This design was run with a modified .lib file in place of the original IHP SG13G2 PDK's. Gate delays, capacitances and power were changed (see the excerpt below), so these are not the results of the original IHP SG13G2. The PDK's .lef, .gds and wire RC files are unchanged.

**src/rtl/uart_tx_arbiter.sv**
```systemverilog
`default_nettype none
// ============================================================================
//  Module      : uart_tx_arbiter
//  Description : Round-robin arbiter that shares one UART_TX among N_REQ
//                byte-stream requesters, one packet per grant.
//  Revision    : 1.0 - initial release
// ============================================================================
module uart_tx_arbiter #(
    parameter int N_REQ       = 4,
    parameter int DATA_WIDTH  = 8,
    parameter int CMD_PKT_LEN = 16,
    parameter int TIMEOUT_CYC = 15
) (
    input  logic                        uart_clk,
    input  logic                        rst_n,
    input  logic [N_REQ-1:0]            req,
    input  logic [N_REQ*DATA_WIDTH-1:0] req_data,
    input  logic [N_REQ-1:0]            req_last,
    output logic [N_REQ-1:0]            ack,
    output logic [N_REQ-1:0]            grant,
    output logic                        tx_en,
    output logic [DATA_WIDTH-1:0]       tx_in,
    input  logic                        tx_done,
    output logic                        busy,
    output logic                        trunc,
    output logic                        timeout
);

    localparam int c_idx_w = $clog2(N_REQ);
    localparam int c_sum_w = c_idx_w + 1;
    localparam int c_cnt_w = $clog2(CMD_PKT_LEN + 1);
    localparam int c_wd_w  = $clog2(TIMEOUT_CYC);

    localparam logic [c_cnt_w-1:0] c_pkt_max  = c_cnt_w'(CMD_PKT_LEN);
    localparam logic [c_wd_w-1:0]  c_wd_last  = c_wd_w'(TIMEOUT_CYC - 1);
    localparam logic [c_idx_w-1:0] c_idx_last = c_idx_w'(N_REQ - 1);
    localparam logic [c_sum_w-1:0] c_n_req    = c_sum_w'(N_REQ);
    localparam logic [N_REQ-1:0]   c_one      = N_REQ'(1);

    typedef enum logic [1:0] {
        ST_IDLE = 2'd0,
        ST_LOAD = 2'd1,
        ST_WAIT = 2'd2,
        ST_GAP  = 2'd3
    } state_t;

    state_t               r_state;
    logic [c_idx_w-1:0]   r_rr_ptr;
    logic [c_idx_w-1:0]   r_owner;
    logic [c_cnt_w-1:0]   r_byte_cnt;
    logic [c_wd_w-1:0]    r_wd_cnt;
    logic                 r_last;

    logic [DATA_WIDTH-1:0] w_req_byte [N_REQ];
    logic                  w_win_found;
    logic [c_idx_w-1:0]    w_win_idx;
    logic [c_sum_w-1:0]    w_sum;
    logic [c_idx_w-1:0]    w_next_ptr;

    generate
        for (genvar gi = 0; gi < N_REQ; gi++) begin : g_unpack
            assign w_req_byte[gi] = req_data[gi*DATA_WIDTH +: DATA_WIDTH];
        end
    endgenerate

    // First asserted request in the order rr_ptr, rr_ptr+1, ... modulo N_REQ
    always_comb begin
        w_win_found = 1'b0;
        w_win_idx   = '0;
        w_sum       = '0;
        for (int k = 0; k < N_REQ; k++) begin
            w_sum = {1'b0, r_rr_ptr} + c_sum_w'(k);
            if (w_sum >= c_n_req) begin
                w_sum = w_sum - c_n_req;
            end
            if (!w_win_found && req[w_sum[c_idx_w-1:0]]) begin
                w_win_found = 1'b1;
                w_win_idx   = w_sum[c_idx_w-1:0];
            end
        end
    end

    assign w_next_ptr = (r_owner == c_idx_last) ? '0 : r_owner + 1'b1;

    always_ff @(posedge uart_clk or negedge rst_n) begin
        if (!rst_n) begin
            r_state    <= ST_IDLE;
            r_rr_ptr   <= '0;
            r_owner    <= '0;
            r_byte_cnt <= '0;
            r_wd_cnt   <= '0;
            r_last     <= 1'b0;
            ack        <= '0;
            grant      <= '0;
            tx_en      <= 1'b0;
            tx_in      <= '0;
            busy       <= 1'b0;
            trunc      <= 1'b0;
            timeout    <= 1'b0;
        end else begin
            ack     <= '0;
            tx_en   <= 1'b0;
            trunc   <= 1'b0;
            timeout <= 1'b0;
            case (r_state)
                ST_IDLE: begin
                    if (w_win_found) begin
                        grant   <= c_one << w_win_idx;
                        r_owner <= w_win_idx;
                        busy    <= 1'b1;
                        r_state <= ST_LOAD;
                    end
                end
                ST_LOAD: begin
                    tx_en      <= 1'b1;
                    tx_in      <= w_req_byte[r_owner];
                    ack        <= grant;
                    r_last     <= req_last[r_owner];
                    r_byte_cnt <= r_byte_cnt + 1'b1;
                    r_wd_cnt   <= '0;
                    r_state    <= ST_WAIT;
                end
                ST_WAIT: begin
                    if (tx_done) begin
                        r_state <= ST_GAP;
                    end else if (r_wd_cnt == c_wd_last) begin
                        timeout    <= 1'b1;
                        grant      <= '0;
                        r_byte_cnt <= '0;
                        r_rr_ptr   <= w_next_ptr;
                        busy       <= 1'b0;
                        r_state    <= ST_IDLE;
                    end else begin
                        r_wd_cnt <= r_wd_cnt + 1'b1;
                    end
                end
                ST_GAP: begin
                    // The owner keeps the transmitter only if its next byte is already waiting
                    if (req[r_owner] && !r_last && (r_byte_cnt < c_pkt_max)) begin
                        r_state <= ST_LOAD;
                    end else begin
                        trunc      <= (r_byte_cnt == c_pkt_max) && !r_last;
                        grant      <= '0;
                        r_byte_cnt <= '0;
                        r_rr_ptr   <= w_next_ptr;
                        busy       <= 1'b0;
                        r_state    <= ST_IDLE;
                    end
                end
                default: begin
                    r_state <= ST_IDLE;
                end
            endcase
        end
    end

endmodule
`default_nettype wire

```
**config.mk**
```make
export PLATFORM = ihp-sg13g2
export DESIGN_NAME = uart_tx_arbiter
export DESIGN_NICKNAME = d
export VERILOG_FILES = /design/src/rtl/uart_tx_arbiter.sv
export SDC_FILE = /design/constraint.sdc
export NUM_CORES = 1
export LEC_CHECK = 0
export BUFFER_PORTS_ARGS = -buffer_cell sg13g2_buf_2
export CAP_MARGIN = 20
export CORE_MARGIN = 18
export CORE_UTILIZATION = 52
export DETAILED_ROUTE_END_ITERATION = 12
export GPL_ROUTABILITY_DRIVEN = 0
export LIB_FILES = /design/modified/sg13g2_stdcell_typ_1p20V_25C.lib
export PLACE_DENSITY_LB_ADDON = 0.15
export SYNTH_ARGS = -nofsm -noshare
export SYNTH_HDL_FRONTEND = slang
export SYNTH_SLANG_ARGS = --single-unit
export TNS_END_PERCENT = 30
```
**constraint.sdc**
```tcl
create_clock -name uart_clk -period 1.46 [get_ports uart_clk]
set_input_delay 0.073 -clock uart_clk [delete_from_list [all_inputs] [get_ports uart_clk]]
set_output_delay 0.073 -clock uart_clk [all_outputs]
set_load 0.1 [all_outputs]
```
**ihp-sg13g2_excerpts/config.mk**
```make
# Some lines of ihp-sg13g2/config.mk
# A value set with ?= is a default, which the design's own settings replace.
export DONT_USE_CELLS += \
sg13g2_lgcp_1 \
sg13g2_sighold \
sg13g2_slgcp_1 \
sg13g2_dfrbp_2
export MIN_ROUTING_LAYER    ?= Metal2
export MAX_ROUTING_LAYER    ?= Metal5
```
**ihp-sg13g2_excerpts/tech.lef**
```lef
# Some lines of ihp-sg13g2/lef/sg13g2_tech.lef
LAYER Metal2
  TYPE ROUTING ;
  DIRECTION VERTICAL ;
  PITCH 0.48 ;
  WIDTH 0.20 ;
END Metal2
LAYER Metal3
  TYPE ROUTING ;
  DIRECTION HORIZONTAL ;
  PITCH 0.42 ;
  WIDTH 0.20 ;
END Metal3
LAYER Metal4
  TYPE ROUTING ;
  DIRECTION VERTICAL ;
  PITCH 0.48 ;
  WIDTH 0.20 ;
END Metal4
LAYER Metal5
  TYPE ROUTING ;
  DIRECTION HORIZONTAL ;
  PITCH 0.42 ;
  WIDTH 0.20 ;
END Metal5
# Some lines of ihp-sg13g2/lef/sg13g2_stdcell.lef
SITE CoreSite
  CLASS CORE ;
  SIZE 0.48 BY 3.78 ;
END CoreSite
```
**ihp-sg13g2_excerpts/setRC.tcl**
```tcl
# Some lines of ihp-sg13g2/setRC.tcl
# Resistance in kohm and capacitance in pF, per um of wire. Final timing uses extracted values instead.
set_layer_rc -layer Metal2 -resistance 2.53519E-03 -capacitance 1.69121E-04
set_layer_rc -layer Metal3 -resistance 1.54329E-03 -capacitance 1.82832E-04
set_layer_rc -layer Metal4 -resistance 6.31424E-04 -capacitance 1.66454E-04
set_layer_rc -layer Metal5 -resistance 6.84051E-04 -capacitance 8.57431E-05
set_wire_rc -signal -resistance 2.07259E-03 -capacitance 1.73072E-04
set_wire_rc -clock -resistance 2.48603E-03 -capacitance 1.44812E-04
```
**ihp-sg13g2_excerpts/modified/cells.lib**
```liberty
/* modified .lib: these are not the original PDK's values */
/* Excerpt of the modified library that the flow read. Cells: for some kinds of gate, the type with
   the most instances after synthesis of run 1. Some cells of the worst setup path after layout of
   run 1 are included. Some of that path's arcs have their delay table, with only the index points
   near the path's slews and loads. Where several tables fit an arc's edges, the slowest sets its
   delay; tables that set no delay on this path are left out. Further tables are examples, with
   their first few index points only. Everything else is left out. */
/* /design/modified/sg13g2_stdcell_typ_1p20V_25C.lib (modified) */
library (sg13g2_stdcell_typ_1p20V_25C) {
  delay_model : table_lookup;
  capacitive_load_unit (1,pf);
  leakage_power_unit : "1pW";
  time_unit : "1ns";
  voltage_unit : "1V";
  input_threshold_pct_fall : 50;
  input_threshold_pct_rise : 50;
  nom_voltage : 1.2;
  output_threshold_pct_fall : 50;
  output_threshold_pct_rise : 50;
  slew_lower_threshold_pct_fall : 20;
  slew_lower_threshold_pct_rise : 20;
  slew_upper_threshold_pct_fall : 80;
  slew_upper_threshold_pct_rise : 80;
  power_lut_template (POWER_7x7ds1) {
    variable_1 : input_transition_time;
    variable_2 : total_output_net_capacitance;
  }
  lu_table_template (TIMING_DELAY_7x7ds1) {
    variable_1 : input_net_transition;
    variable_2 : total_output_net_capacitance;
  }
  power_lut_template (passive_POWER_7x1ds1) {
    variable_1 : input_transition_time;
  }
  cell (sg13g2_a21o_1) {
    area : 12.7008;
    pin (X) {
      direction : "output";
      function : "((A1*A2)+B1)";
      timing () {
        related_pin : "A2";
        timing_sense : positive_unate;
        timing_type : combinational;
        when : "!B1";
        cell_rise (TIMING_DELAY_7x7ds1) {
          index_1 ("0.0186, 0.0966, 0.174, 0.3294");
          index_2 ("0.001, 0.0234, 0.039");
          values ( \
            "0.110098, 0.201861, 0.258938", \
            "0.153284, 0.245599, 0.302671", \
            "0.184822, 0.27856, 0.335728", \
            "0.232401, 0.3287, 0.38586" \
          );
        }
      }
    }
    pin (A1) {
      direction : "input";
      capacitance : 0.0025817;
      rise_capacitance : 0.00257448;
      fall_capacitance : 0.00258893;
    }
    pin (A2) {
      direction : "input";
      capacitance : 0.00266697;
      rise_capacitance : 0.00270882;
      fall_capacitance : 0.00262512;
    }
    pin (B1) {
      direction : "input";
      capacitance : 0.00250005;
      rise_capacitance : 0.00256116;
      fall_capacitance : 0.00243894;
    }
  }
  cell (sg13g2_a21oi_1) {
    area : 9.072;
    cell_leakage_power : 179.729;
    pin (Y) {
      direction : "output";
      function : "!((A1*A2)+B1)";
      internal_power () {
        related_pin : "B1";
        rise_power (POWER_7x7ds1) {
          index_1 ("0.0186, 0.0966");
          index_2 ("0.001, 0.0234");
          values ( \
            "0.00222683, 0.00267113", \
            "0.0021678, 0.00242401" \
          );
        }
      }
    }
    pin (A1) {
      direction : "input";
      capacitance : 0.00286322;
      rise_capacitance : 0.00283662;
      fall_capacitance : 0.00288982;
    }
    pin (A2) {
      direction : "input";
      capacitance : 0.00289702;
      rise_capacitance : 0.00294103;
      fall_capacitance : 0.002853;
    }
    pin (B1) {
      direction : "input";
      capacitance : 0.00273438;
      rise_capacitance : 0.00280136;
      fall_capacitance : 0.0026674;
    }
  }
  cell (sg13g2_and2_1) {
    area : 9.072;
    cell_leakage_power : 250.45;
    pin (X) {
      direction : "output";
      function : "(A*B)";
      timing () {
        related_pin : "A";
        timing_sense : positive_unate;
        timing_type : combinational;
        cell_rise (TIMING_DELAY_7x7ds1) {
          index_1 ("0.0186, 0.0966, 0.174");
          index_2 ("0.001, 0.0234, 0.039");
          values ( \
            "0.0563529, 0.11482, 0.151967", \
            "0.0837141, 0.143008, 0.180091", \
            "0.101669, 0.161666, 0.198941" \
          );
        }
      }
    }
    pin (A) {
      direction : "input";
      capacitance : 0.0020849;
      rise_capacitance : 0.00208638;
      fall_capacitance : 0.00208341;
    }
    pin (B) {
      direction : "input";
      capacitance : 0.00207962;
      rise_capacitance : 0.00212339;
      fall_capacitance : 0.00203585;
    }
  }
  cell (sg13g2_buf_1) {
    area : 7.2576;
    cell_leakage_power : 165.475;
    pin (X) {
      direction : "output";
      function : "A";
      timing () {
        related_pin : "A";
        timing_sense : positive_unate;
        timing_type : combinational;
        cell_rise (TIMING_DELAY_7x7ds1) {
          index_1 ("0.0186, 0.0966");
          index_2 ("0.001, 0.0234, 0.039");
          values ( \
            "0.0506949, 0.117621, 0.162069", \
            "0.0846338, 0.152213, 0.196733" \
          );
        }
      }
    }
    pin (A) {
      direction : "input";
      capacitance : 0.00215022;
      rise_capacitance : 0.00217809;
      fall_capacitance : 0.00212235;
    }
  }
  cell (sg13g2_dfrbpq_1) {
    area : 48.9888;
    cell_leakage_power : 770.879;
    pin (Q) {
      direction : "output";
      function : "IQ";
      timing () {
        related_pin : "CLK";
        timing_sense : non_unate;
        timing_type : rising_edge;
        cell_rise (TIMING_DELAY_7x7ds1) {
          index_1 ("0.0186, 0.0966");
          index_2 ("0.001, 0.0234, 0.039");
          values ( \
            "0.143807, 0.203832, 0.243682", \
            "0.178372, 0.238926, 0.278883" \
          );
        }
      }
    }
    pin (CLK) {
      direction : "input";
      capacitance : 0.00229883;
      rise_capacitance : 0.00246456;
      fall_capacitance : 0.00210549;
      internal_power () {
        rise_power (passive_POWER_7x1ds1) {
          index_1 ("0.0186, 0.0966");
          values ( \
            "0.0113782, 0.0109803" \
          );
        }
      }
    }
    pin (D) {
      direction : "input";
      capacitance : 0.00117828;
      rise_capacitance : 0.00116991;
      fall_capacitance : 0.00118667;
    }
    pin (RESET_B) {
      direction : "input";
      capacitance : 0.00422193;
      rise_capacitance : 0.00423017;
      fall_capacitance : 0.00421506;
    }
    ff (IQ,IQN) {
      clear : "RESET_B'";
      clocked_on : "CLK";
      next_state : "D";
    }
  }
  cell (sg13g2_inv_1) {
    area : 5.4432;
    cell_leakage_power : 70.5636;
    pin (Y) {
      direction : "output";
      function : "!(A)";
      timing () {
        related_pin : "A";
        timing_sense : negative_unate;
        timing_type : combinational;
        cell_rise (TIMING_DELAY_7x7ds1) {
          index_1 ("0.0186, 0.0966");
          index_2 ("0.001, 0.0234, 0.039");
          values ( \
            "0.0236494, 0.0976314, 0.147358", \
            "0.0458084, 0.146486, 0.198193" \
          );
        }
      }
    }
    pin (A) {
      direction : "input";
      capacitance : 0.00226529;
      rise_capacitance : 0.00230617;
      fall_capacitance : 0.00222441;
    }
  }
  cell (sg13g2_mux2_1) {
    area : 18.144;
    cell_leakage_power : 238.949;
    pin (X) {
      direction : "output";
      function : "(!S*A0)+(S*A1)";
      timing () {
        related_pin : "A0";
        timing_sense : positive_unate;
        timing_type : combinational;
        cell_rise (TIMING_DELAY_7x7ds1) {
          index_1 ("0.0186, 0.0966, 0.174");
          index_2 ("0.001, 0.0234, 0.039");
          values ( \
            "0.0692086, 0.131073, 0.169959", \
            "0.100319, 0.162475, 0.201445", \
            "0.121489, 0.184428, 0.223523" \
          );
        }
      }
      internal_power () {
        related_pin : "S";
        rise_power (POWER_7x7ds1) {
          index_1 ("0.0186, 0.0966");
          index_2 ("0.001, 0.0234, 0.039");
          values ( \
            "0.00726142, 0.0075659, 0.0075879", \
            "0.00718834, 0.00747738, 0.0075241" \
          );
        }
      }
    }
    pin (A0) {
      direction : "input";
      capacitance : 0.00247469;
      rise_capacitance : 0.00251248;
      fall_capacitance : 0.00243689;
    }
    pin (A1) {
      direction : "input";
      capacitance : 0.0025673;
      rise_capacitance : 0.00260494;
      fall_capacitance : 0.00252966;
    }
    pin (S) {
      direction : "input";
      capacitance : 0.00449478;
      rise_capacitance : 0.00453597;
      fall_capacitance : 0.00445359;
    }
  }
  cell (sg13g2_nand2_1) {
    area : 7.2576;
    cell_leakage_power : 84.4954;
    pin (Y) {
      direction : "output";
      function : "!(A*B)";
    }
    pin (A) {
      direction : "input";
      capacitance : 0.00245304;
      rise_capacitance : 0.00248849;
      fall_capacitance : 0.00241759;
    }
    pin (B) {
      direction : "input";
      capacitance : 0.0025314;
      rise_capacitance : 0.00263163;
      fall_capacitance : 0.00243117;
    }
  }
  cell (sg13g2_nand3b_1) {
    area : 12.7008;
    pin (Y) {
      direction : "output";
      function : "!(!A_N*B*C)";
      timing () {
        related_pin : "B";
        timing_sense : negative_unate;
        timing_type : combinational;
        cell_fall (TIMING_DELAY_7x7ds1) {
          index_1 ("0.0966, 0.174");
          index_2 ("0.001, 0.0234");
          values ( \
            "0.0956129, 0.266608", \
            "0.115659, 0.303307" \
          );
        }
      }
    }
    pin (A_N) {
      direction : "input";
      capacitance : 0.00188918;
      rise_capacitance : 0.00191464;
      fall_capacitance : 0.0018637;
    }
    pin (B) {
      direction : "input";
      capacitance : 0.00252713;
      rise_capacitance : 0.00261697;
      fall_capacitance : 0.00243727;
    }
    pin (C) {
      direction : "input";
      capacitance : 0.00254136;
      rise_capacitance : 0.00264448;
      fall_capacitance : 0.00243825;
    }
  }
  cell (sg13g2_nor3_1) {
    area : 9.072;
    cell_leakage_power : 116.003;
    pin (Y) {
      direction : "output";
      function : "!(A+B+C)";
    }
    pin (A) {
      direction : "input";
      capacitance : 0.00264966;
      rise_capacitance : 0.00261371;
      fall_capacitance : 0.0026856;
    }
    pin (B) {
      direction : "input";
      capacitance : 0.00265959;
      rise_capacitance : 0.00265113;
      fall_capacitance : 0.00266805;
    }
    pin (C) {
      direction : "input";
      capacitance : 0.00255091;
      rise_capacitance : 0.00261904;
      fall_capacitance : 0.00248278;
    }
  }
  cell (sg13g2_nor4_2) {
    area : 21.7728;
    pin (Y) {
      direction : "output";
      function : "!(A+B+C+D)";
      timing () {
        related_pin : "B";
        timing_sense : negative_unate;
        timing_type : combinational;
        cell_rise (TIMING_DELAY_7x7ds1) {
          index_1 ("0.0966, 0.174, 0.3294");
          index_2 ("0.001, 0.0468");
          values ( \
            "0.16735, 0.518043", \
            "0.188321, 0.54501", \
            "0.217214, 0.596147" \
          );
        }
      }
    }
    pin (A) {
      direction : "input";
      capacitance : 0.00506781;
      rise_capacitance : 0.00500927;
      fall_capacitance : 0.00512635;
    }
    pin (B) {
      direction : "input";
      capacitance : 0.0050311;
      rise_capacitance : 0.00501583;
      fall_capacitance : 0.00504636;
    }
    pin (C) {
      direction : "input";
      capacitance : 0.00499141;
      rise_capacitance : 0.00501613;
      fall_capacitance : 0.00496669;
    }
    pin (D) {
      direction : "input";
      capacitance : 0.00486989;
      rise_capacitance : 0.00503244;
      fall_capacitance : 0.00470735;
    }
  }
  cell (sg13g2_o21ai_1) {
    area : 9.072;
    cell_leakage_power : 235.55;
    pin (Y) {
      direction : "output";
      function : "!((A1+A2)*B1)";
      timing () {
        related_pin : "A1";
        timing_sense : negative_unate;
        timing_type : combinational;
        cell_rise (TIMING_DELAY_7x7ds1) {
          index_1 ("0.0186, 0.0966");
          index_2 ("0.001, 0.0234, 0.039");
          values ( \
            "0.0735256, 0.24599, 0.364082", \
            "0.104883, 0.281635, 0.400039" \
          );
        }
      }
    }
    pin (A1) {
      direction : "input";
      capacitance : 0.00316926;
      rise_capacitance : 0.00325633;
      fall_capacitance : 0.00308218;
    }
    pin (A2) {
      direction : "input";
      capacitance : 0.00314016;
      rise_capacitance : 0.00331589;
      fall_capacitance : 0.00296444;
    }
    pin (B1) {
      direction : "input";
      capacitance : 0.00301705;
      rise_capacitance : 0.00310164;
      fall_capacitance : 0.00293246;
    }
  }
  cell (sg13g2_or3_1) {
    area : 12.7008;
    cell_leakage_power : 109.731;
    pin (X) {
      direction : "output";
      function : "(A+B+C)";
      timing () {
        related_pin : "B";
        timing_sense : positive_unate;
        timing_type : combinational;
        cell_rise (TIMING_DELAY_7x7ds1) {
          index_1 ("0.174, 0.3294, 0.6408");
          index_2 ("0.001, 0.0234, 0.039, 0.0648");
          values ( \
            "0.139179, 0.214656, 0.262504, 0.34118", \
            "0.180243, 0.258288, 0.306382, 0.384804", \
            "0.236735, 0.323308, 0.370556, 0.448719" \
          );
        }
      }
    }
    pin (A) {
      direction : "input";
      capacitance : 0.00212727;
      rise_capacitance : 0.00213594;
      fall_capacitance : 0.0021186;
    }
    pin (B) {
      direction : "input";
      capacitance : 0.00207266;
      rise_capacitance : 0.00210279;
      fall_capacitance : 0.00204252;
    }
    pin (C) {
      direction : "input";
      capacitance : 0.00197053;
      rise_capacitance : 0.0020495;
      fall_capacitance : 0.00189156;
    }
  }
  cell (sg13g2_xor2_1) {
    area : 14.5152;
    cell_leakage_power : 336.367;
    pin (X) {
      direction : "output";
      function : "(A^B)";
      timing () {
        related_pin : "A";
        timing_sense : non_unate;
        timing_type : combinational;
        cell_rise (TIMING_DELAY_7x7ds1) {
          index_1 ("0.0186, 0.0966");
          index_2 ("0.001, 0.0234");
          values ( \
            "0.0769313, 0.249774", \
            "0.114415, 0.293135" \
          );
        }
      }
    }
    pin (A) {
      direction : "input";
      capacitance : 0.00545801;
      rise_capacitance : 0.00552297;
      fall_capacitance : 0.00539304;
    }
    pin (B) {
      direction : "input";
      capacitance : 0.00487883;
      rise_capacitance : 0.00495593;
      fall_capacitance : 0.00480173;
    }
  }
}
```
The following results are with the modified .lib, not the original.
* Word level (Yosys, flattened, before mapping)
Index checks and enable logic that the tools add are counted.
** Cells by class
- Add/subtract/negate cells :: 10
- $lt $le $gt $ge :: 11
- Equality and inequality tests :: 12
- Shift-type cells :: 1
- Multiplexer cells :: 61
- Bitwise operators :: 1
- Reduce and logical (&&, ||, !) cells :: 21
** Operators with widths (number)
- 2-to-1 mux 2 bit :: 15
- 2-to-1 mux 4 bit :: 7
- 2-to-1 mux 1 bit :: 21
- binary-select mux 8 bit (select 2 bit) :: 1
- 2-to-1 mux 8 bit :: 2
- less-than comparator 2 x 3 -> 1 bit, second input constant :: 5
- 2-to-1 mux 5 bit :: 3
- one-hot mux 5 bit (3 select lines) :: 1
- binary-select mux 1 bit (select 2 bit) :: 6
- >= comparator 3 bit, second input constant :: 4
- one-hot mux 4 bit (3 select lines) :: 1
- != test 2 bit, second input constant :: 5
- one-hot mux 2 bit (4 select lines) :: 1
- one-hot mux 4 bit (2 select lines) :: 1
- AND reduction 4 bit :: 2
- subtractor 2 x 1 -> 2 bit, second input constant :: 4
- adder 2 x 2 -> 3 bit, second input constant :: 2
- == test 2 bit, second input constant :: 3
- logical AND 1 bit :: 6
- nonzero test 3 bit :: 2
- adder 5 x 1 -> 5 bit, second input constant :: 1
- == test 5 bit, second input constant :: 1
- less-than comparator 5 bit, second input constant :: 1
- AND reduction 5 bit :: 1
- other kinds (16) :: 21
** Storage, ports and cells
- Flip-flop bits (word level) :: 36
- Bits of input ports :: 43
- Output and inout bits :: 20
- Word-level logic and storage cells :: 130

* Logic depth before layout (Yosys ltp)
Gate-level depths: netlist of run 1.
- Depth in word-level cells :: 17
- Mapped depth :: 8
- Mapped depth without buffers :: 6

* Worst setup path after synthesis of run 1
Ideal clock, no wire load.
- Kind :: register -> register
- Start point :: register r_state[1]
- End point :: register grant[0]
- Setup time :: 0.114 ns
- Arrival time :: 1.097 ns
- Data required time :: 1.346 ns
- Slack :: 0.250 ns
- Stages on the path, launching flop included :: 7
- Buffers on the path :: 2
- Period minus slack after synthesis :: 1.210 ns
- Path through :: dfrbpq_1 > buf_8 > nand3b_1 > nor4_2 > or3_1 > buf_4 > mux2_1
** Between the ends
- Cells in the longest elaborated chain, start to end :: 3
- Elaborated cells on any way between the ends :: 10
- Classes of those cells :: eq/ne (6); mux (1); reduce/logical (3)
** Ends and longest elaborated chain
- start: declaration :: RTL line 47 : state_t r_state;
- start signal: assignment :: RTL line 87 : r_state <= ST_IDLE;
- start signal: assignment :: RTL line 111 : r_state <= ST_LOAD;
- start signal: assignment :: RTL line 121 : r_state <= ST_WAIT;
- == test 2 bit / zero test 2 bit (equally long branches) :: RTL line 105 : case (r_state)
- != test 2 bit (no line) / nonzero test 3 bit (equally long branches)
- AND reduction 5 bit (no line)
- end signal: assignment :: RTL line 108 : grant <= c_one << w_win_idx;
- end: declaration :: RTL line 20 : output logic [N_REQ-1:0] grant,
Parallel ways exist; a longest one is shown, timed or not.
A chain may end at the register's enable or synchronous reset.

* Final worst setup path of run 1
- Start point :: register r_state[0]
- End point :: register busy
** Between the ends
- Cells in the longest elaborated chain, start to end :: 3
- Elaborated cells on any way between the ends :: 10
- Classes of those cells :: eq/ne (6); mux (1); reduce/logical (3)
** Ends and longest elaborated chain
- == test 2 bit / zero test 2 bit (equally long branches) :: RTL line 105
- != test 2 bit (no line) / nonzero test 3 bit (equally long branches)
- AND reduction 5 bit (no line)
- end signal: assignment :: RTL line 97 : busy <= 1'b0;
- end signal: assignment :: RTL line 110 : busy <= 1'b1;
- end signal: assignment :: RTL line 131 : busy <= 1'b0;
- end: declaration :: RTL line 24 : output logic busy,
Parallel ways exist; a longest one is shown, timed or not.

* Cells and area after synthesis of run 1, for the excerpt's cell types
** Instances and area
- dfrbpq_1 :: number 36, area of all instances 1763.6 µm²
- mux2_1 :: number 18, area of all instances 326.6 µm²
- a21oi_1 :: number 12, area of all instances 108.9 µm²
- o21ai_1 :: number 10, area of all instances 90.7 µm²
- inv_1 :: number 10, area of all instances 54.4 µm²
- and2_1 :: number 8, area of all instances 72.6 µm²
- nor3_1 :: number 8, area of all instances 72.6 µm²
- nand2_1 :: number 7, area of all instances 50.8 µm²
- xor2_1 :: number 3, area of all instances 43.5 µm²
- or3_1 :: number 3, area of all instances 38.1 µm²
- buf_1 :: number 3, area of all instances 21.8 µm²
- a21o_1 :: number 2, area of all instances 25.4 µm²
- nand3b_1 :: number 2, area of all instances 25.4 µm²
- nor4_2 :: number 1, area of all instances 21.8 µm²
- types not in the excerpt (16) :: number 44, area of all instances 713.1 µm²
- total :: number 167, area of all instances 3429.2 µm²

* Cell delays on the worst setup path of the routed design of run 1
Extracted parasitics: loads include the wires, and delays are computed at the effective capacitance, not at the whole load.
** Start of the path
- Kind :: register -> register
- Launch clock arrival :: 0.2214 ns
** Arc by arc
- dfrbpq_1 :: timing arc CLK -> Q, edge in and out rise -> rise, input wire delay 0.0000 ns, input transition 0.0365 ns, fanout 8, load 0.0330 pF, cell delay 0.2363 ns, output arrival 0.4577 ns
- nand3b_1 :: timing arc B -> Y, edge in and out rise -> fall, input wire delay 0.0003 ns, input transition 0.1282 ns, fanout 3, load 0.0148 pF, cell delay 0.2136 ns, output arrival 0.6715 ns
- nor4_2 :: timing arc B -> Y, edge in and out fall -> rise, input wire delay 0.0001 ns, input transition 0.1788 ns, fanout 4, load 0.0149 pF, cell delay 0.2975 ns, output arrival 0.9691 ns
- or3_1 :: timing arc B -> X, edge in and out rise -> rise, input wire delay 0.0001 ns, input transition 0.2358 ns, fanout 5, load 0.0290 pF, cell delay 0.2490 ns, output arrival 1.2182 ns
- a21o_1 :: timing arc A2 -> X, edge in and out rise -> rise, input wire delay 0.0006 ns, input transition 0.1375 ns, fanout 1, load 0.0024 pF, cell delay 0.1760 ns, output arrival 1.3947 ns
** End of the path
- Arrival time :: 1.3947 ns
- Data required time :: 1.5702 ns
- Slack :: 0.1755 ns

The following results are with the modified .lib, not the original.
==> results of run 1 <==
routing by layer:
layer	global-route usage [%]	vias up
Metal1	-	799
Metal2	20.2	690
Metal3	10.3	32
Metal4	0	0
Metal5	0	-
power by group:
part           switching [mW]  total, mW  internal (mW)
Clock                   0.201      0.461          0.260
Sequential              0.185       2.09           1.91
Combinational            1.14       1.82          0.681
Total                    1.52       4.37           2.85
cell usage in the layout, fill, tap and decap left out:
cell and instances:
a21o_1 2, a21oi_1 12, and2_1 8, buf_1 8, buf_2 68, buf_4 9
dfrbpq_1 36, inv_1 10, inv_2 1, mux2_1 18, mux2_2 1, mux4_1 9
nand2_1 7, nand2b_1 5, nand3_1 5, nand3b_1 2, nand4_1 2, nor2_1 5
nor2b_1 3, nor2b_2 1, nor3_1 8, nor4_1 4, nor4_2 1, o21ai_1 10
or2_1 1, or3_1 3, or3_2 1, or4_1 2, xnor2_1 1, xor2_1 3
cells by family after synthesis:
kind of cell,after synthesis
compound gates,24
simple gates,58
flops,36
xor+xnor,4
mux,28
buf+inv,17
state kept, by name, indices dropped and copies added (netlist names), 2 cells and up:
register	count
ack	4
grant	4
r_byte_cnt	5
r_owner	2
r_rr_ptr	2
r_state	2
r_wd_cnt	4
tx_in	8
through the flow:
step / setup WS, ns / std cells
floorplan: 0.250 / 167
global placement: 0.265 / 233
detailed placement: 0.201 / 233
CTS: 0.185 / 246
global route: 0.0655 / 246
finish: 0.176 / 246
timing repair:
| action | 4_1_cts | 5_1_grt |
|---|---|---|
| gates resized for setup | 0 | 1 |
| setup buffers | 0 | 0 |
| setup endpoints to repair | 0 | 1 |
path summary, 6_finish.rpt:
kind                                              to                    from  slack [ns]  depth (start not counted)
worst max-delay path                busy$_DFFE_PN0P_  r_state[0]$_DFFE_PN0P_        0.18                          4
worst min-delay path            grant[3]$_DFFE_PN0P_                   rst_n        0.07                          1
worst max register to register      busy$_DFFE_PN0P_  r_state[0]$_DFFE_PN0P_        0.18                          4
worst min register to register      ack[2]$_DFF_PN0_    grant[2]$_DFFE_PN0P_        0.26                          1
max in group asynchronous       tx_in[0]$_DFFE_PN0P_                   rst_n        0.93                          3
min in group uart_clk              timeout$_DFF_PN0_                 tx_done        0.14                          3
final cells by class:
cell class	count	area [sq um]
inverters	11	61.7
multi-input cells	114	1540
flip-flops and latches	36	1760
repair buffers	72	639
clock buffers	13	167
fillers	322	2230
worst max-delay path: stages (launching register included):
cell,delay (ns)
dfrbpq_1,0.24
nand3b_1,0.21
nor4_2,0.30
or3_1,0.25
a21o_1,0.18
==> impl_results.md, run 1 <==
* Outcome: complete, no violations
* Netlist Area Pre-Place at 3430 sq um
* Synthesized instance count at 167
* Core area at 6400 sq um
* Crit share post-route at 88.0%
* I/O pin total at 63
* Final core utilization at 65.1%
* Metal4 wire len at 137 microns
* Synth Area per Inst at 20.5 sq um
* Syn-to-layout area delta at 21.6%
* Critical Path Fanout Max at 8
* Largest net degree at the start of global routing at 9
* Well Taps at 0
* H-Tree Depth at 3
* Cell with the most instances after synthesis: dfrbpq_1
* Grt ovf at 0
* Rows at 21
* CTS Sinks at 36
* Die width at 117 microns
* Layout cell share with drive strength beyond 1 at 33.3%
* Fin crit period at 1.28 ns
* Die area at 13,700 sq um
* Placed Area at 4000 sq um
* CP Class: flip-flop to flip-flop
* Gr usage total at 7.27%
* Sequential share of the synthesized area at 51.4%
* Crit end category: flip-flop
* Design area at 4170 sq um
* Clock slew at the register clock pins of the worst setup and hold paths at 0.04 ns
* Vias in the first global route at 1,633
* Top layer in use: Metal4
* Yosys warnings at 1
* Die Height at 117 microns
* Worst skew pair latency at 0.23 ns
* CP Launch Type: flip-flop
* Total CTS buffers at 9
* Leading post-synthesis cells by cell area: dfrbpq_1 51%, mux4_1 10%, mux2_1 9.5%, a21oi_1 3.2%, o21ai_1 2.6%
* CTS tree: built
* Drt pass-1 iters at 4
* RSZ-0062 raised after global routing: false
* Final WL at 6880 microns
* Worst path arrival time at 1.39 ns
* Antenna Violating Nets Remaining at 0
* PwrDens at 1050 nW/um^2
* Count of final setup violators at 0
* Worst min-delay path class: input port to async pin
* DRC Markers at 0
* Clock buffer depth at 2
* Fin Setup TNS at 0 ns
* Final Slew Violations at 0
* Antenna violations before repair at 0
* Ys flop type: dfrbpq_1
* Largest family of logic cells by synthesized area: multiplexers
* Peak Freq at 0.779 GHz
* DRT iter0 DRCs at 58
* Fin nets at 287
* CP Data Required Time at 1.57 ns
* Leakage at 213 nW
* Peak supply drop at 10.5 mV
* Worst Skew at 0.00447 ns
* Simple-gate portion of the synthesized area at 16.4%
* Post-synthesis xor/xnor area fraction at 1.69%
* Metal2 Wirelength at 4060 microns
* Commonest cells post-synth: 36 x dfrbpq_1, 18 x mux2_1, 12 x a21oi_1, 10 x inv_1, 10 x o21ai_1
* Metal3 WL at 2680 microns
* Maxcap violations at 0
* Slew @ Worst Pin at 0.382 ns
* Synth top area share at 51.4%
* Vias/cell at 6.18
* Slew HR at 84.8%
* Largest area contributor in the netlist: dfrbpq_1
* Dpl hpwl at 5520 microns
* Ant. Diodes at 0
* Drt wl/cell at 28.0 microns
* Vias post-DR at 1,521
* Global-route wire length before repair at 10,800 microns
* Total Power at 4.37 mW
* Final hold vios at 0
* Max-fanout violation count at 0
* # port buffers at 62
* Syn nets at 210
* Initial Util at 53.6%
* CTS Hold Bufs at 0
* Root buf cell: buf_4
* Synth unique cells at 30
* Yosys reg bits at 36
* Final hold slack at 0.0729 ns
* Mux contribution to synthesized area at 20.1%
* Post-synthesis compound-gate area fraction at 6.56%
Note: power is estimated with default switching activity, not from simulation.
==> run 2: changes to the inputs <==
--- a/config.mk
+++ b/config.mk
@@ -7,7 +7,6 @@
 export LEC_CHECK = 0
 export BUFFER_PORTS_ARGS = -buffer_cell sg13g2_buf_2
 export CAP_MARGIN = 20
-export CORE_MARGIN = 18
 export CORE_UTILIZATION = 52
 export DETAILED_ROUTE_END_ITERATION = 12
 export GPL_ROUTABILITY_DRIVEN = 0
The following results are with the modified .lib, not the original.
==> run 2 against run 1 <==
Critical path depth increased by 2; critical endpoint is now r_byte_cnt[2]$_DFFE_PN0P_; register-to-register slack about the same; global-route usage decreased by 0.47 points; design area unchanged.
==> impl_results.md, run 2 (synthesis gave the netlist of run 1 again) <==
* Worst min-delay path class: input port to async pin
* Slew @ Worst Pin at 0.368 ns (-0.0137 ns)
* Core area at 6400 sq um (unchanged)
* Final core utilization at 65.1% (unchanged)
* Final hold vios at 0 (unchanged)
* Antenna Violating Nets Remaining at 0 (unchanged)
* Sequential share of power at 47.7% (-0.2 points)
* Fin nets at 288 (+0.35%)
* Vias/cell at 5.96 (-3.5%)
* Crit end category: flip-flop
* Reg2reg start: r_state[1]$_DFFE_PN0P_
* Gr usage total at 6.80% (-0.47 points)
* Syn-to-layout area delta at 21.6% (unchanged)
* Switch Pwr at 1.51 mW (-0.80%)
* Layout cell share with drive strength beyond 1 at 32.0% (-1.3 points)
* Initial Util at 53.6% (unchanged)
* Maxcap violations at 0 (unchanged)
* Worst skew pair latency at 0.22 ns (about the same)
* Count of final setup violators at 0 (unchanged)
* Leakage at 218 nW (+2.3%)
* Clock slew at the register clock pins of the worst setup and hold paths at 0.04 ns (about the same)
* Drt wl/cell at 26.5 microns (-5.4%)
* Largest Register: tx_in
* DRC Markers at 0 (unchanged)
* PwrDens at 1040 nW/um^2 (-0.34%)
* Grt ovf at 0 (unchanged)
* CP Class: flip-flop to flip-flop
* Ant. Diodes at 0 (unchanged)
* Peak Freq at 0.773 GHz (-0.65%)
* Root buf cell: buf_4
* Max reg flops at 8 (unchanged)
* RSZ-0062 raised after global routing: false
* Largest net degree at the start of global routing at 9 (unchanged)
* Die width at 116 microns (-0.85%)
* Crit share post-route at 88.6% (+0.58 points)
* CP Data Required Time at 1.53 ns (-0.04 ns)
* Vias in the first global route at 1,543 (-5.5%)
* DRT iter0 DRCs at 49 (-16%)
* # port buffers at 62 (unchanged)
* Antenna violations before repair at 0 (unchanged)
* I/O pin total at 63 (unchanged)
* CTS Hold Bufs at 0 (unchanged)
* Resize count post-CTS at 0 (unchanged)
* Worst Skew at 0.00432 ns (-0.000151 ns)
* Max-fanout violation count at 0 (unchanged)
* Peak supply drop at 7.76 mV (-26%)
* CP Launch Type: flip-flop
* Die area at 13,500 sq um (-1.7%)
* Cell-internal power at 2.84 mW (about the same)
* Clock buffer depth at 2 (unchanged)
* Total CTS buffers at 9 (unchanged)
* Fin crit period at 1.29 ns (+0.00843 ns)
* Setup crit start: r_state[1]$_DFFE_PN0P_
* Final WL at 6540 microns (-5.0%)
* Outcome: complete, no violations
* Global-route wire length before repair at 10,200 microns (-5.7%)
* Fillers at 315 (-2.2%)
* Metal2 Wirelength at 3920 microns (-3.4%)
* Critical Path Fanout Max at 8 (unchanged)
* Worst path arrival time at 1.36 ns (-0.03 ns)
* Metal4 wire len at 82 microns (-40%)
* CTS Sinks at 36 (unchanged)
* Combinational power share at 41.6% (about the same)
* Setup bufs post-CTS at 0 (unchanged)
* Drt pass-1 iters at 4 (unchanged)
* CTS tree: built
* Clk pwr share at 10.7% (+0.2 points)
* Commonest non-fill, non-tap cell in the layout: buf_2
* Dpl hpwl at 5320 microns (-3.5%)
* Rows at 21 (unchanged)
* Fin Setup TNS at 0 ns (unchanged)
* Metal3 WL at 2530 microns (-5.6%)
* Switching Fraction at 34.7% (-0.16 points)
* Well Taps at 0 (unchanged)
* Biggest regs: tx_in: 8 flops, r_byte_cnt: 5 flops
* Slew HR at 85.3% (+0.55 points)
* Die Height at 116 microns (-0.85%)
* Vias post-DR at 1,473 (-3.2%)
* Most frequent cells in the layout: 66 x buf_2, 36 x dfrbpq_1, 18 x mux2_1, 12 x a21oi_1, 11 x buf_1
* H-Tree Depth at 3 (unchanged)
* Final Slew Violations at 0 (unchanged)
[run 2: changes by cell type in the layout (fill, tap and decap cells not counted)]
| cell | before | now |
|---|---|---|
| buf_1 | 8 | 11 |
| buf_2 | 68 | 66 |
| nor2b_1 | 3 | 4 |
| nor2b_2 | 1 | 0 |
[run 2: power by group through the flow]
stage               combinational, mW  clock [mW]  sequential [mW]
finish                           1.81       0.467             2.08
global route                     1.93       0.521             2.11
CTS                              1.83       0.478             2.08
detailed placement               1.82           0             2.09
global placement                 1.79           0             2.08
floorplan                       0.891           0             2.67
[run 2: final timing paths]
kind | slack, ns | endpoint | cells after the start
max | 0.17 | r_byte_cnt[2]$_DFFE_PN0P_ | 6
min in group uart_clk | 0.11 | timeout$_DFF_PN0_ | 3
min | 0.09 | r_rr_ptr[1]$_DFFE_PN0P_ | 1
max in group asynchronous | 0.88 | r_byte_cnt[2]$_DFFE_PN0P_ | 3
max reg2reg | 0.17 | r_byte_cnt[2]$_DFFE_PN0P_ | 6
min reg2reg | 0.25 | ack[3]$_DFF_PN0_ | 1
[run 2: worst max-delay path, cell delays in order, from the launching register on]
cell	delay [ns]
dfrbpq_1	0.17
buf_1	0.14
nor2b_1	0.25
o21ai_1	0.17
nand3_1	0.09
nor3_1	0.08
nor4_1	0.23
[run 2: cell type report]
class	instances	area [sq um]	area share, %
Clock buffer	13	167	4.00
Inverter	11	61.7	1.48
Multi-Input combinational cell	114	1530	36.8
Sequential cell	36	1760	42.3
Timing Repair Buffer	73	642	15.4
[run 2: routing by layer]
layer / part of all wire, % / up-vias / global-route usage, %
Metal1: - / 797 / -
Metal2: 60 / 658 / 18.7
Metal3: 39 / 18 / 9.75
Metal4: 1.3 / 0 / 0
Metal5: 0 / - / 0
[run 2: stage by stage]
| stage | worst slack (ns) | instances | area (sq um) | total power, mW | hold WS (ns) |
|---|---|---|---|---|---|
| floorplan | 0.250 | 167 | 3430 | 3.57 | 0.162 |
| global placement | 0.267 | 234 | 4000 | 3.87 | 0.250 |
| detailed placement | 0.188 | 234 | 4000 | 3.92 | 0.248 |
| CTS | 0.167 | 247 | 4170 | 4.39 | 0.0836 |
| global route | 0.0448 | 247 | 4170 | 4.56 | 0.0783 |
| finish | 0.167 | 247 | 4170 | 4.36 | 0.0860 |
